===== src/rtl/tick_gen_bank.sv =====
`default_nettype none
// ============================================================================
// Module   : tick_gen_bank
// Purpose  : Bank of NUM_CH independent programmable timebase channels for the
//            100 MHz fabric. Each channel produces a single-cycle tick strobe
//            (for use as a clock enable) and a square-wave / busy level, in
//            either free-run or one-shot mode. No derived clocks are made.
// Ports    : clk_100MHz   - system clock, rising edge
//            reset        - synchronous, active-high
//            en           - per-channel run enable (free-run mode)
//            start        - per-channel trigger (one-shot mode)
//            sync_clr     - clears every channel counter together
//            cfg_we       - configuration write strobe
//            cfg_ch       - channel addressed by the write
//            cfg_div      - new period in cycles (0 and 1 are stored as 2)
//            cfg_oneshot  - new mode: 0 free-run, 1 one-shot
//            tick_o       - one-cycle strobe per period / per shot
//            sq_o         - square wave (free-run) or busy level (one-shot)
//            busy_o       - one-shot in progress
// Revision : 1.0 - initial release
// ============================================================================
module tick_gen_bank #(
  parameter int NUM_CH      = 4,
  parameter int CNT_W       = 27,
  parameter int DEFAULT_DIV = 10_000_000,
  localparam int CH_W       = (NUM_CH > 1) ? $clog2(NUM_CH) : 1
) (
  input  logic              clk_100MHz,
  input  logic              reset,
  input  logic [NUM_CH-1:0] en,
  input  logic [NUM_CH-1:0] start,
  input  logic              sync_clr,
  input  logic              cfg_we,
  input  logic [CH_W-1:0]   cfg_ch,
  input  logic [CNT_W-1:0]  cfg_div,
  input  logic              cfg_oneshot,
  output logic [NUM_CH-1:0] tick_o,
  output logic [NUM_CH-1:0] sq_o,
  output logic [NUM_CH-1:0] busy_o
);

  localparam logic [CNT_W-1:0] C_DEF_DIV = CNT_W'(DEFAULT_DIV);
  localparam logic [CNT_W-1:0] C_MIN_DIV = CNT_W'(2);
  localparam logic [CNT_W-1:0] C_ONE     = CNT_W'(1);

  // Periods below 2 cannot produce a distinct tick, so they are clamped.
  logic [CNT_W-1:0] w_div_ld;
  assign w_div_ld = (cfg_div < C_MIN_DIV) ? C_MIN_DIV : cfg_div;

  generate
    for (genvar c = 0; c < NUM_CH; c++) begin : g_ch
      logic [CNT_W-1:0] r_div;
      logic [CNT_W-1:0] r_cnt;
      logic             r_oneshot;
      logic             r_busy;
      logic             r_tick;
      logic             r_sq;
      logic             w_wr;
      logic             w_last;

      // An out-of-range cfg_ch matches no channel, so such writes are dropped.
      assign w_wr   = cfg_we && (cfg_ch == CH_W'(c));
      assign w_last = (r_cnt == (r_div - C_ONE));

      always_ff @(posedge clk_100MHz) begin
        if (reset) begin
          r_div     <= C_DEF_DIV;
          r_oneshot <= 1'b0;
          r_cnt     <= '0;
          r_busy    <= 1'b0;
          r_tick    <= 1'b0;
          r_sq      <= 1'b0;
        end else if (w_wr) begin
          // New div takes effect from cnt=0; any run in progress is abandoned.
          r_div     <= w_div_ld;
          r_oneshot <= cfg_oneshot;
          r_cnt     <= '0;
          r_busy    <= 1'b0;
          r_tick    <= 1'b0;
          r_sq      <= 1'b0;
        end else if (sync_clr) begin
          r_cnt     <= '0;
          r_busy    <= 1'b0;
          r_tick    <= 1'b0;
          r_sq      <= 1'b0;
        end else if (!r_oneshot) begin
          r_busy <= 1'b0;
          if (en[c]) begin
            r_cnt  <= w_last ? '0 : r_cnt + C_ONE;
            r_tick <= w_last;
            r_sq   <= (r_cnt >= (r_div >> 1));
          end else begin
            // Dropping en discards the partial period.
            r_cnt  <= '0;
            r_tick <= 1'b0;
            r_sq   <= 1'b0;
          end
        end else if (r_busy) begin
          // start is ignored while a shot is running: no retrigger.
          if (w_last) begin
            r_cnt  <= '0;
            r_tick <= 1'b1;
            r_busy <= 1'b0;
            r_sq   <= 1'b0;
          end else begin
            r_cnt  <= r_cnt + C_ONE;
            r_tick <= 1'b0;
            r_sq   <= 1'b1;
          end
        end else begin
          r_tick <= 1'b0;
          r_cnt  <= '0;
          r_busy <= start[c];
          r_sq   <= start[c];
        end
      end

      assign tick_o[c] = r_tick;
      assign sq_o[c]   = r_sq;
      assign busy_o[c] = r_busy;
    end
  endgenerate

endmodule
`default_nettype wire


===== config.mk =====
export PLATFORM = ihp-sg13g2
export DESIGN_NAME = tick_gen_bank
export DESIGN_NICKNAME = d
export VERILOG_FILES = /design/src/rtl/tick_gen_bank.sv
export SDC_FILE = /design/constraint.sdc
export NUM_CORES = 1
export LEC_CHECK = 0
export ABC_AREA = 0
export BUFFER_PORTS_ARGS = -buffer_cell sg13g2_buf_2
export CAP_MARGIN = 5
export CORE_ASPECT_RATIO = 0.75
export CORE_MARGIN = 20
export CORE_UTILIZATION = 60
export CTS_BUF_LIST = sg13g2_buf_16
export CTS_CLUSTER_DIAMETER = 60
export CTS_CLUSTER_SIZE = 8
export DETAILED_ROUTE_END_ITERATION = 7
export PLACE_DENSITY_LB_ADDON = 0.12
export SLEW_MARGIN = 10
export SYNTH_ARGS = -nofsm -noshare
export SYNTH_HDL_FRONTEND = slang
export SYNTH_SLANG_ARGS = --single-unit

===== constraint.sdc =====
create_clock -name clk_100MHz -period 2.1 [get_ports clk_100MHz]
set_input_delay 0.42 -clock clk_100MHz [delete_from_list [all_inputs] [get_ports clk_100MHz]]
set_output_delay 0.42 -clock clk_100MHz [all_outputs]
set_load 0.02 [all_outputs]

==> results.py, run 1 <==
metrics = {
    "finish": {
        "drive_gt1_share_pct": 6.56,
        "multi_input_area_mm2": 0.0164,
        "register_area_mm2": 0.0114,
        "final_area_mm2": 0.0338,
        "fin_nets": 2474,
        "fill_cells": 2572,
        "area_growth_pct": 8.50,
        "n_antenna_cell": 0,
    },
    "place": {
        "hpwl_mm": 46.8,
        "dpl-instance-area_mm2": 0.0317,
        "routabilityCongestion": 0.484,
        "portBuffers": 53,
    },
    "floorplanning": {
        "die_w_um": 303,
        "num_rows": 51,
        "nWellTaps": 0,
        "die_height_um": 237,
        "initial_core_util_pct": 61.5,
        "die_area_mm2": 0.0720,
        "ios": 54,
        "design.core.area_mm2": 0.0507,
    },
    "sta": {
        "finalCritPeriodShare_pct": 96.1,
        "fmax_mhz": 496,
        "slew_violations": 0,
        "max-slew-margin-rel_pct": 82.2,
        "tightest_slew_ps": 445,
        "fin_worst_skew_ps": 5.23,
        "finalHoldViolCount": 0,
        "finalSetupViolations": 0,
        "period_needed_ps": 2020,
        "drv_fanout": 0,
    },
    "clock_network": {
        "htreeDepth": 3,
        "clk_pin_slew_ps": 20,
        "clock_latency_ps": 260,
        "clock-sinks": 232,
        "ctsHoldBuffers": 0,
        "cts_buffer_depth": 3,
        "cts_tree": "done",
        "cts_buffers": 41,
        "root_buffer": "buf_16",
    },
    "grt": {
        "grt_max_degree": 9,
        "grt_pass1_vias": 14513,
        "grt_pass1_wl_mm": 94.0,
        "grt_usage_pct": 10.8,
        "grt_overflow": 0,
        "antenna_found_initial": 0,
    },
    "min_path": {
        "hold_path.class": "reg2reg",
        "holdPathStages": 2,
    },
    "drt": {
        "route.detailed.drc": 0,
        "drt-pass1-iter-count": 4,
        "vias": 14736,
        "post_drt_via_cell_ratio": 6.04,
        "ant_nets": 0,
        "wl_per_cell_um": 24.6,
        "drt_iter0_markers": 622,
        "routed_wl_mm": 60.1,
    },
    "logic_synthesis": {
        "avgSynthCellArea_um2": 13.7,
        "postSynthCellCount": 2273,
        "syn_area_mm2": 0.0312,
        "ys_seq_area_share_pct": 36.5,
        "yosys.area.top_type_share_pct": 36.5,
        "synth_cell_type_count": 35,
        "ys_top_cells_by_area": "dfrbpq_1 36%, buf_1 6.0%, xnor2_1 5.7%",
        "ys_ff_latch": 232,
        "yosys.area.top_type": "dfrbpq_1",
        "synth_warnings": 1,
    },
    "critical_path": {
        "crit_fanout": 8,
        "crit_arrival_ps": 2160,
        "startpoint_type": "flop",
        "crit_required_ps": 2240,
        "worst-r2r-cell-count": 14,
        "crit_type": "reg2reg",
        "crit_path_end_kind": "flop",
    },
    "power_and_ir_drop": {
        "p_switching_mw": 1.90,
        "seqPwrFrac_pct": 54.7,
        "p_total_mw": 11.1,
        "sw_frac_of_total_pct": 17.1,
        "peakVddDrop_v": 0.0108,
        "power_density_mw_per_mm2": 328,
        "combPwrFrac_pct": 5.7,
        "p_int_mw": 9.18,
        "p_leak_nw": 1210,
        "p_clk_share_pct": 39.6,
    },
    "status": {
        "outcome": "finished, final reports clean",
    },
    "job": {
        "cap_violations": 0,
    },
}
## layout by cell type (no fill, tap or decap), types with 2 or more instances in the layout
master	netlist	routed
mux2_1	55	55
nand3b_1	22	22
nor4_2	12	15
xor2_1	79	79
a221oi_1	20	20
a21o_1	14	14
buf_2	49	68
nor2b_1	83	83
or3_1	13	13
nor2_2	5	5
and4_1	18	17
a22oi_1	22	22
o21ai_1	72	72
and3_1	13	13
nor4_1	55	52
inv_1	89	92
nor3_1	64	61
buf_4	24	5
buf_1	258	147
nand3_1	59	59
or4_1	14	14
dfrbpq_1	232	232
nand2_1	243	242
tiehi	1	232
or2_1	53	53
nand2_2	1	2
inv_2	0	3
nand2b_1	95	94
inv_4	0	3
and2_1	29	29
xnor2_1	123	123
buf_16	3	42
a21oi_1	163	163
nor2_1	212	212
buf_8	7	6
nand4_1	65	65
nor3_2	6	9
## per-stage QoR
step	TNS [ps]	setup WS [ps]	util, %	std cells	hold slack, ps
final	0	82.6	66.7	2440	309
after global routing	-63.2	-34.7	66.7	2440	319
after CTS	0	18.5	66.4	2430	308
after detailed placement	-1890	-97.6	62.5	2378	301
after global placement	0	9.86	62.5	2378	286
after floorplan	0	201	-	2504	283
## synth_stat cells, drive strengths merged
library cell / instances
nand3: 59
nand3b: 22
nand4: 65
a21o: 14
tiehi: 1
xor2: 79
and3: 13
nor2b: 83
nor3: 70
mux2: 55
a221oi: 20
and2: 29
or3: 13
nand2b: 95
o21ai: 72
inv: 89
buf: 341
and4: 18
or2: 53
a21oi: 163
dfrbpq: 232
a22oi: 22
nand2: 244
or4: 14
nor4: 67
xnor2: 123
nor2: 217
## path summary, 6_finish.rpt
check / to / from / slack [ps]
worst max-delay path: g_ch[3].r_sq / g_ch[3].r_div[4] / 80
worst min register to register: g_ch[2].r_div[22] / g_ch[2].r_div[22] / 310
worst min-delay path: g_ch[2].r_div[22] / g_ch[2].r_div[22] / 310
worst max register to register: g_ch[3].r_sq / g_ch[3].r_div[4] / 80
## area by class of cell
| type | count | area share, % |
|---|---|---|
| multi-input combinational | 1610 | 48.5 |
| sequential | 232 | 33.6 |
| clock buffer | 42 | 5.63 |
| timing repair buffer | 226 | 5.61 |
| tie | 232 | 4.98 |
| inverter | 89 | 1.43 |
| clock inverter | 9 | 0.209 |
## logic make-up after synthesis
logic type / count (synthesis) / share of synthesized area [%]
buffers and inverters: 430 / 11.1
AND/OR/NAND/NOR: 1062 / 30.7
multiplexers: 55 / 3.20
XOR/XNOR: 202 / 9.41
AO/OA/AOI/OAI: 291 / 9.11
flip-flops: 232 / 36.5
other: 1 / 0.0233
## power by group through the flow
stage / Combinational [mW] / Clock [mW] / Sequential, mW
floorplan: 0.507 / 0 / 6.06
global placement: 0.587 / 0 / 6.10
detailed placement: 0.600 / 0 / 6.11
CTS: 0.605 / 4.42 / 6.06
global route: 0.688 / 4.59 / 6.07
finish: 0.627 / 4.39 / 6.06
## state kept, by name, summed over array words and instances (netlist names)
register / count
g_ch.r_div: 108
g_ch.r_sq: 4
g_ch.r_busy: 4
g_ch.r_oneshot: 4
g_ch.r_cnt: 108
g_ch.r_tick: 4
## routing by layer
| layer | wire length [µm] | GRT usage (%) | up-vias |
|---|---|---|---|
| Metal1 | - | - | 7678 |
| Metal2 | 29900 | 25.4 | 6664 |
| Metal3 | 28000 | 18.3 | 385 |
| Metal4 | 2250 | 0.232 | 9 |
| Metal5 | 38 | 0 | - |
## critical path, stage by stage (launching register included)
cell      delay, ps
dfrbpq_1        220
nor2_1          160
nand4_1         140
buf_2           150
buf_1           130
nor3_1          120
mux2_1          130
nand4_1         120
nor4_2          140
nand4_1         130
buf_2           120
buf_1            70
buf_1            80
a21oi_1         110
o21ai_1          70
## timing repair
| item | CTS | global route |
|---|---|---|
| setup buffers | 1 | 10 |
| gates resized for setup | 1 | 14 |
| cloned | 0 | 0 |
| endpoints found under the setup margin | 25 | 94 |
| pin swaps | 1 | 11 |
(Power assumes the default switching activity.)
==> inputs of run 2 (changes only) <==
--- a/config.mk
+++ b/config.mk
@@ -8,9 +8,11 @@
 export ABC_AREA = 0
 export BUFFER_PORTS_ARGS = -buffer_cell sg13g2_buf_2
 export CAP_MARGIN = 5
+export CELL_PAD_IN_SITES_DETAIL_PLACEMENT = 0
+export CELL_PAD_IN_SITES_GLOBAL_PLACEMENT = 2
 export CORE_ASPECT_RATIO = 0.75
 export CORE_MARGIN = 20
-export CORE_UTILIZATION = 60
+export CORE_UTILIZATION = 41
 export CTS_BUF_LIST = sg13g2_buf_16
 export CTS_CLUSTER_DIAMETER = 60
 export CTS_CLUSTER_SIZE = 8
==> results.py, run 2 (synthesis gave the netlist of run 1 again) <==
metrics = {
    "critical_path": {
        "critPathSlowestCell": "and4_1",
        "worst-r2r-cell-count": 12,
        "max_stage_delay_ps": 230,
        "startpoint_type": "flop",
        "r2r_end": "g_ch[0].r_cnt[15]",
        "crit_type": "reg2reg",
        "crit_required_ps": 2240,
        "crit_chain": "nor4_2 > buf_2 > and3_1 > and4_1 > a21o_1 > a22oi_1 > a221oi_1 > nor4_2 > nand2b_1 > buf_8 > buf_1 > nor2_1",
        "rr_startpoint": "g_ch[0].r_div[0]",
        "timing.critical_path.mode_cell": "nor4_2",
        "crit_path_end_kind": "flop",
        "crit_arrival_ps": 2070,
        "r2r_slack_ps": 170,
        "crit_fanout": 8,
    },
    "finish": {
        "fin_cells": 2481,
        "n_antenna_cell": 0,
        "biggestRegsByFlops": "g_ch.r_cnt: 108 flops, g_ch.r_div: 108 flops",
        "final_cell_mix": "243 x nand2_1, 232 x dfrbpq_1, 232 x tiehi",
        "finish.utilization_pct": 46.3,
        "final_common_cell": "nand2_1",
        "register_area_mm2": 0.0114,
        "area_growth_pct": 10.8,
        "drive_gt1_share_pct": 7.13,
        "fin_nets": 2504,
        "multi_input_area_mm2": 0.0164,
        "fill_cells": 4616,
        "final_area_mm2": 0.0346,
    },
    "place": {
        "dpl-instance-area_mm2": 0.0319,
        "routabilityCongestion": 0.481,
        "placedCellCount": 2407,
        "place_ws_ps": 38.7,
        "hpwl_mm": 51.9,
        "portBuffers": 53,
    },
    "floorplanning": {
        "initial_core_util_pct": 41.8,
        "num_rows": 62,
        "die_height_um": 279,
        "design.core.area_mm2": 0.0746,
        "nWellTaps": 0,
        "ios": 54,
        "die_area_mm2": 0.0999,
        "die_w_um": 358,
    },
    "sta": {
        "finalHoldViolCount": 0,
        "fmax_mhz": 517,
        "finalSetupViolations": 0,
        "worst_slack_ps": 166,
        "slew_violations": 0,
        "drv_fanout": 0,
        "setup_tns_ps": 0,
        "hold_ws_ps": 305,
        "fin_worst_skew_ps": 6.18,
        "finalCritPeriodShare_pct": 92.1,
        "tightest_slew_ps": 513,
        "max-slew-margin-rel_pct": 79.6,
        "period_needed_ps": 1930,
    },
    "clock_network": {
        "cts_buffer_depth": 3,
        "clock_latency_ps": 270,
        "cts_buffers": 43,
        "root_buffer": "buf_16",
        "clk_pin_slew_ps": 20,
        "cts_tree": "done",
        "ctsHoldBuffers": 0,
        "clock-sinks": 232,
        "htreeDepth": 3,
    },
    "drt": {
        "drt-pass1-iter-count": 5,
        "route.detailed.drc": 0,
        "ant_nets": 0,
        "post_drt_via_cell_ratio": 5.79,
        "drt_iter0_markers": 453,
        "wl_per_cell_um": 26.3,
        "vias": 14362,
        "routed_wl_mm": 65.2,
    },
    "min_path": {
        "holdCritStartpoint": "g_ch[2].r_div[22]",
        "hold_path.class": "reg2reg",
        "holdPathEnd": "g_ch[2].r_div[22]",
        "holdPathStages": 2,
    },
    "power_and_ir_drop": {
        "peakVddDrop_v": 0.0127,
        "power_density_mw_per_mm2": 345,
        "p_leak_nw": 2630,
        "p_total_mw": 11.9,
    },
    "grt": {
        "antenna_found_initial": 0,
        "grt_overflow": 0,
        "grt_max_degree": 9,
        "grt_pass1_vias": 15419,
        "grt_usage_pct": 8.57,
        "grt_pass1_wl_mm": 102,
    },
    "status": {
        "outcome": "finished, final reports clean",
    },
    "job": {
        "cap_violations": 0,
    },
}
==> run 2: worst max-delay path by stage <==
stage / startpoint / end / depth (start not counted)
after floorplan: g_ch[2].r_cnt[1] / g_ch[2].r_cnt[23] / 15
after global placement: g_ch[2].r_div[11] / g_ch[2].r_cnt[3] / 12
after detailed placement: g_ch[3].r_div[4] / g_ch[3].r_cnt[13] / 12
after CTS: g_ch[3].r_div[4] / g_ch[3].r_cnt[24] / 12
after global routing: g_ch[2].r_cnt[3] / g_ch[2].r_cnt[23] / 10
final: g_ch[0].r_div[0] / g_ch[0].r_cnt[15] / 12
==> run 2: worst max-delay path, delay by kind of cell, from the launching register on <==
kind,cells,cell delay (ps)
simple gates,6,930
flops,1,180
compound gates,3,330
buf+inv,3,360
==> run 2: per-layer routing <==
layer	routed length (µm)	global-route usage, %	vias up
Metal3	33200	16.2	127
Metal4	881	0.0171	0
Metal1	-	-	7756
Metal2	31100	18.2	6479
Metal5	0	0	-
==> run 2: area by class of cell <==
cell class              instances  share of cell area [%]
multi-input cells            1610                    47.6
flip-flops and latches        232                    32.9
clock buffers                  52                    6.83
repair buffers                254                    6.13
tie cells                     232                    4.87
inverters                      89                    1.40
clock inverters                12                   0.268
==> run 2: timing repair <==
| item | 4_1_cts | 5_1_grt |
|---|---|---|
| gates resized for setup | 0 | 19 |
| setup buffers | 0 | 10 |
| setup endpoints to repair | 0 | 101 |
==> run 2: power breakdown <==
| part | total, mW | switching, mW | internal, mW |
|---|---|---|---|
| combinational | 0.643 | 0.398 | 0.246 |
| sequential | 6.05 | 0.0520 | 6.00 |
| clock | 5.23 | 1.60 | 3.63 |
==> inputs of run 3 (changes only) <==
--- a/config.mk
+++ b/config.mk
@@ -18,6 +18,7 @@
 export CTS_CLUSTER_SIZE = 8
 export DETAILED_ROUTE_END_ITERATION = 7
 export PLACE_DENSITY_LB_ADDON = 0.12
+export RECOVER_POWER = 100
 export SLEW_MARGIN = 10
 export SYNTH_ARGS = -nofsm -noshare
 export SYNTH_HDL_FRONTEND = slang
==> results.py, run 3 (synthesis gave the netlist of run 1 again) <==
metrics = {
    "status": {
        "outcome": "finished, final reports clean",
    },
    "drt": {
        "wl_per_cell_um": 26.3,
        "vias": 14367,
        "post_drt_via_cell_ratio": 5.79,
        "route.detailed.drc": 0,
        "ant_nets": 0,
        "dr_wl_metal4_um": 873,
        "routed_wl_mm": 65.2,
        "metal2Wirelength_mm": 31.1,
        "drt_iter0_markers": 513,
        "wl_metal3_mm": 33.2,
        "drt-pass1-iter-count": 5,
    },
    "sta": {
        "drv_fanout": 0,
        "slew_violations": 0,
        "period_needed_ps": 1930,
        "setup_tns_ps": 0,
        "finalSetupViolations": 0,
        "worst_slack_ps": 167,
        "fin_worst_skew_ps": 6.13,
        "finalHoldViolCount": 0,
        "finalCritPeriodShare_pct": 92.1,
        "tightest_slew_ps": 512,
        "max-slew-margin-rel_pct": 79.6,
        "fmax_mhz": 517,
    },
    "place": {
        "dpl-instance-area_mm2": 0.0319,
        "place_ws_ps": 38.7,
        "placedCellCount": 2407,
        "hpwl_mm": 51.9,
        "routabilityCongestion": 0.481,
        "portBuffers": 53,
    },
    "power_and_ir_drop": {
        "seqPwrFrac_pct": 50.8,
        "peakVddDrop_v": 0.0128,
        "p_clk_share_pct": 43.9,
        "p_int_mw": 9.87,
        "sw_frac_of_total_pct": 17.2,
        "power_density_mw_per_mm2": 346,
        "p_leak_nw": 2640,
        "p_switching_mw": 2.05,
        "combPwrFrac_pct": 5.4,
    },
    "finish": {
        "drive_gt1_share_pct": 6.33,
        "final_cell_mix": "243 x nand2_1, 232 x dfrbpq_1, 232 x tiehi",
        "fill_cells": 4626,
        "biggestRegsByFlops": "g_ch.r_cnt: 108 flops, g_ch.r_div: 108 flops",
        "register_area_mm2": 0.0114,
        "fin_nets": 2504,
        "n_antenna_cell": 0,
        "final_common_cell": "nand2_1",
        "final_area_mm2": 0.0345,
        "area_growth_pct": 10.6,
        "fin_cells": 2481,
        "multi_input_area_mm2": 0.0164,
    },
    "floorplanning": {
        "die_height_um": 279,
        "ios": 54,
        "num_rows": 62,
        "die_area_mm2": 0.0999,
        "nWellTaps": 0,
        "initial_core_util_pct": 41.8,
        "design.core.area_mm2": 0.0746,
        "die_w_um": 358,
    },
    "clock_network": {
        "cts_tree": "done",
        "clock-sinks": 232,
        "cts_buffer_depth": 3,
        "htreeDepth": 3,
        "clk_pin_slew_ps": 20,
        "root_buffer": "buf_16",
        "clock_latency_ps": 270,
        "cts_buffers": 43,
        "ctsHoldBuffers": 0,
    },
    "min_path": {
        "holdPathEnd": "g_ch[2].r_div[22]",
        "holdPathStages": 2,
        "holdCritStartpoint": "g_ch[2].r_div[22]",
        "hold_path.class": "reg2reg",
    },
    "critical_path": {
        "crit_arrival_ps": 2090,
        "r2r_slack_ps": 170,
        "worst-r2r-cell-count": 11,
        "crit_required_ps": 2250,
        "rr_startpoint": "g_ch[0].r_div[0]",
        "crit_fanout": 8,
        "crit_type": "reg2reg",
        "crit_path_end_kind": "flop",
        "r2r_end": "g_ch[0].r_cnt[8]",
        "startpoint_type": "flop",
    },
    "grt": {
        "grt_pass1_wl_mm": 102,
        "grt_max_degree": 9,
        "grt_pass1_vias": 15419,
        "grt_overflow": 0,
        "grt_usage_pct": 8.57,
        "antenna_found_initial": 0,
    },
    "job": {
        "cap_violations": 0,
    },
}
-- run 3: changes by cell type in the layout (fill, tap and decap cells not counted) --
cell	before	now
nor2_2	6	4
buf_1	172	190
buf_2	69	54
nor2_1	211	213
buf_8	6	3
-- run 3: per-stage QoR --
step,power [mW],hold slack (ps),utilization [%]
2_1_floorplan,6.56,283,-
3_3_place_gp,6.72,297,42.8
3_5_place_dp,6.73,300,42.8
4_1_cts,12.0,307,46.1
5_1_grt,12.3,324,46.2
6_report,11.9,305,46.2
-- run 3: power by group through the flow --
stage,Sequential [mW],Combinational [mW],Clock (mW)
after detailed placement,6.10,0.633,0
after CTS,6.05,0.636,5.29
after global placement,6.10,0.627,0
final,6.05,0.640,5.23
after global routing,6.06,0.720,5.48
after floorplan,6.06,0.507,0
-- run 3: timing repair --
action / in CTS / in global routing
setup buffers: 0 / 10
setup endpoints to repair: 0 / 101
gates resized for setup: 0 / 19
-- run 3: metal layers --
metal   GRT usage, %  share of wire [%]
Metal4        0.0171                1.3
Metal2          18.2                 48
Metal5             0                  0
Metal3          16.2                 51
-- run 3: critical path: stages (launching register included) --
cell      delay [ps]
dfrbpq_1         180
nor4_2           220
buf_2            150
and3_1           170
and4_1           230
and4_1           180
a221oi_1         110
nor4_2           180
nand2b_1         130
buf_8            100
buf_4            110
nor2_1            40
-- run 3: area by class of cell --
type	instances	area share [%]
Multi-Input combinational cell	1610	47.7
Sequential cell	232	33.0
Clock buffer	52	6.84
Timing Repair Buffer	254	5.92
Tie cell	232	4.88
Inverter	89	1.41
Clock inverter	12	0.268
-- run 3: worst max path at each step --
stage	slack (ps)	end	from	cells past startpoint
6_report	170	g_ch[0].r_cnt[8]	g_ch[0].r_div[0]	11
2_1_floorplan	200	g_ch[2].r_cnt[23]	g_ch[2].r_cnt[1]	15
5_1_grt	-30	g_ch[2].r_cnt[23]	g_ch[2].r_cnt[3]	10
3_3_place_gp	80	g_ch[2].r_cnt[3]	g_ch[2].r_div[11]	12
3_5_place_dp	40	g_ch[3].r_cnt[13]	g_ch[3].r_div[4]	12
4_1_cts	20	g_ch[3].r_cnt[24]	g_ch[3].r_div[4]	12
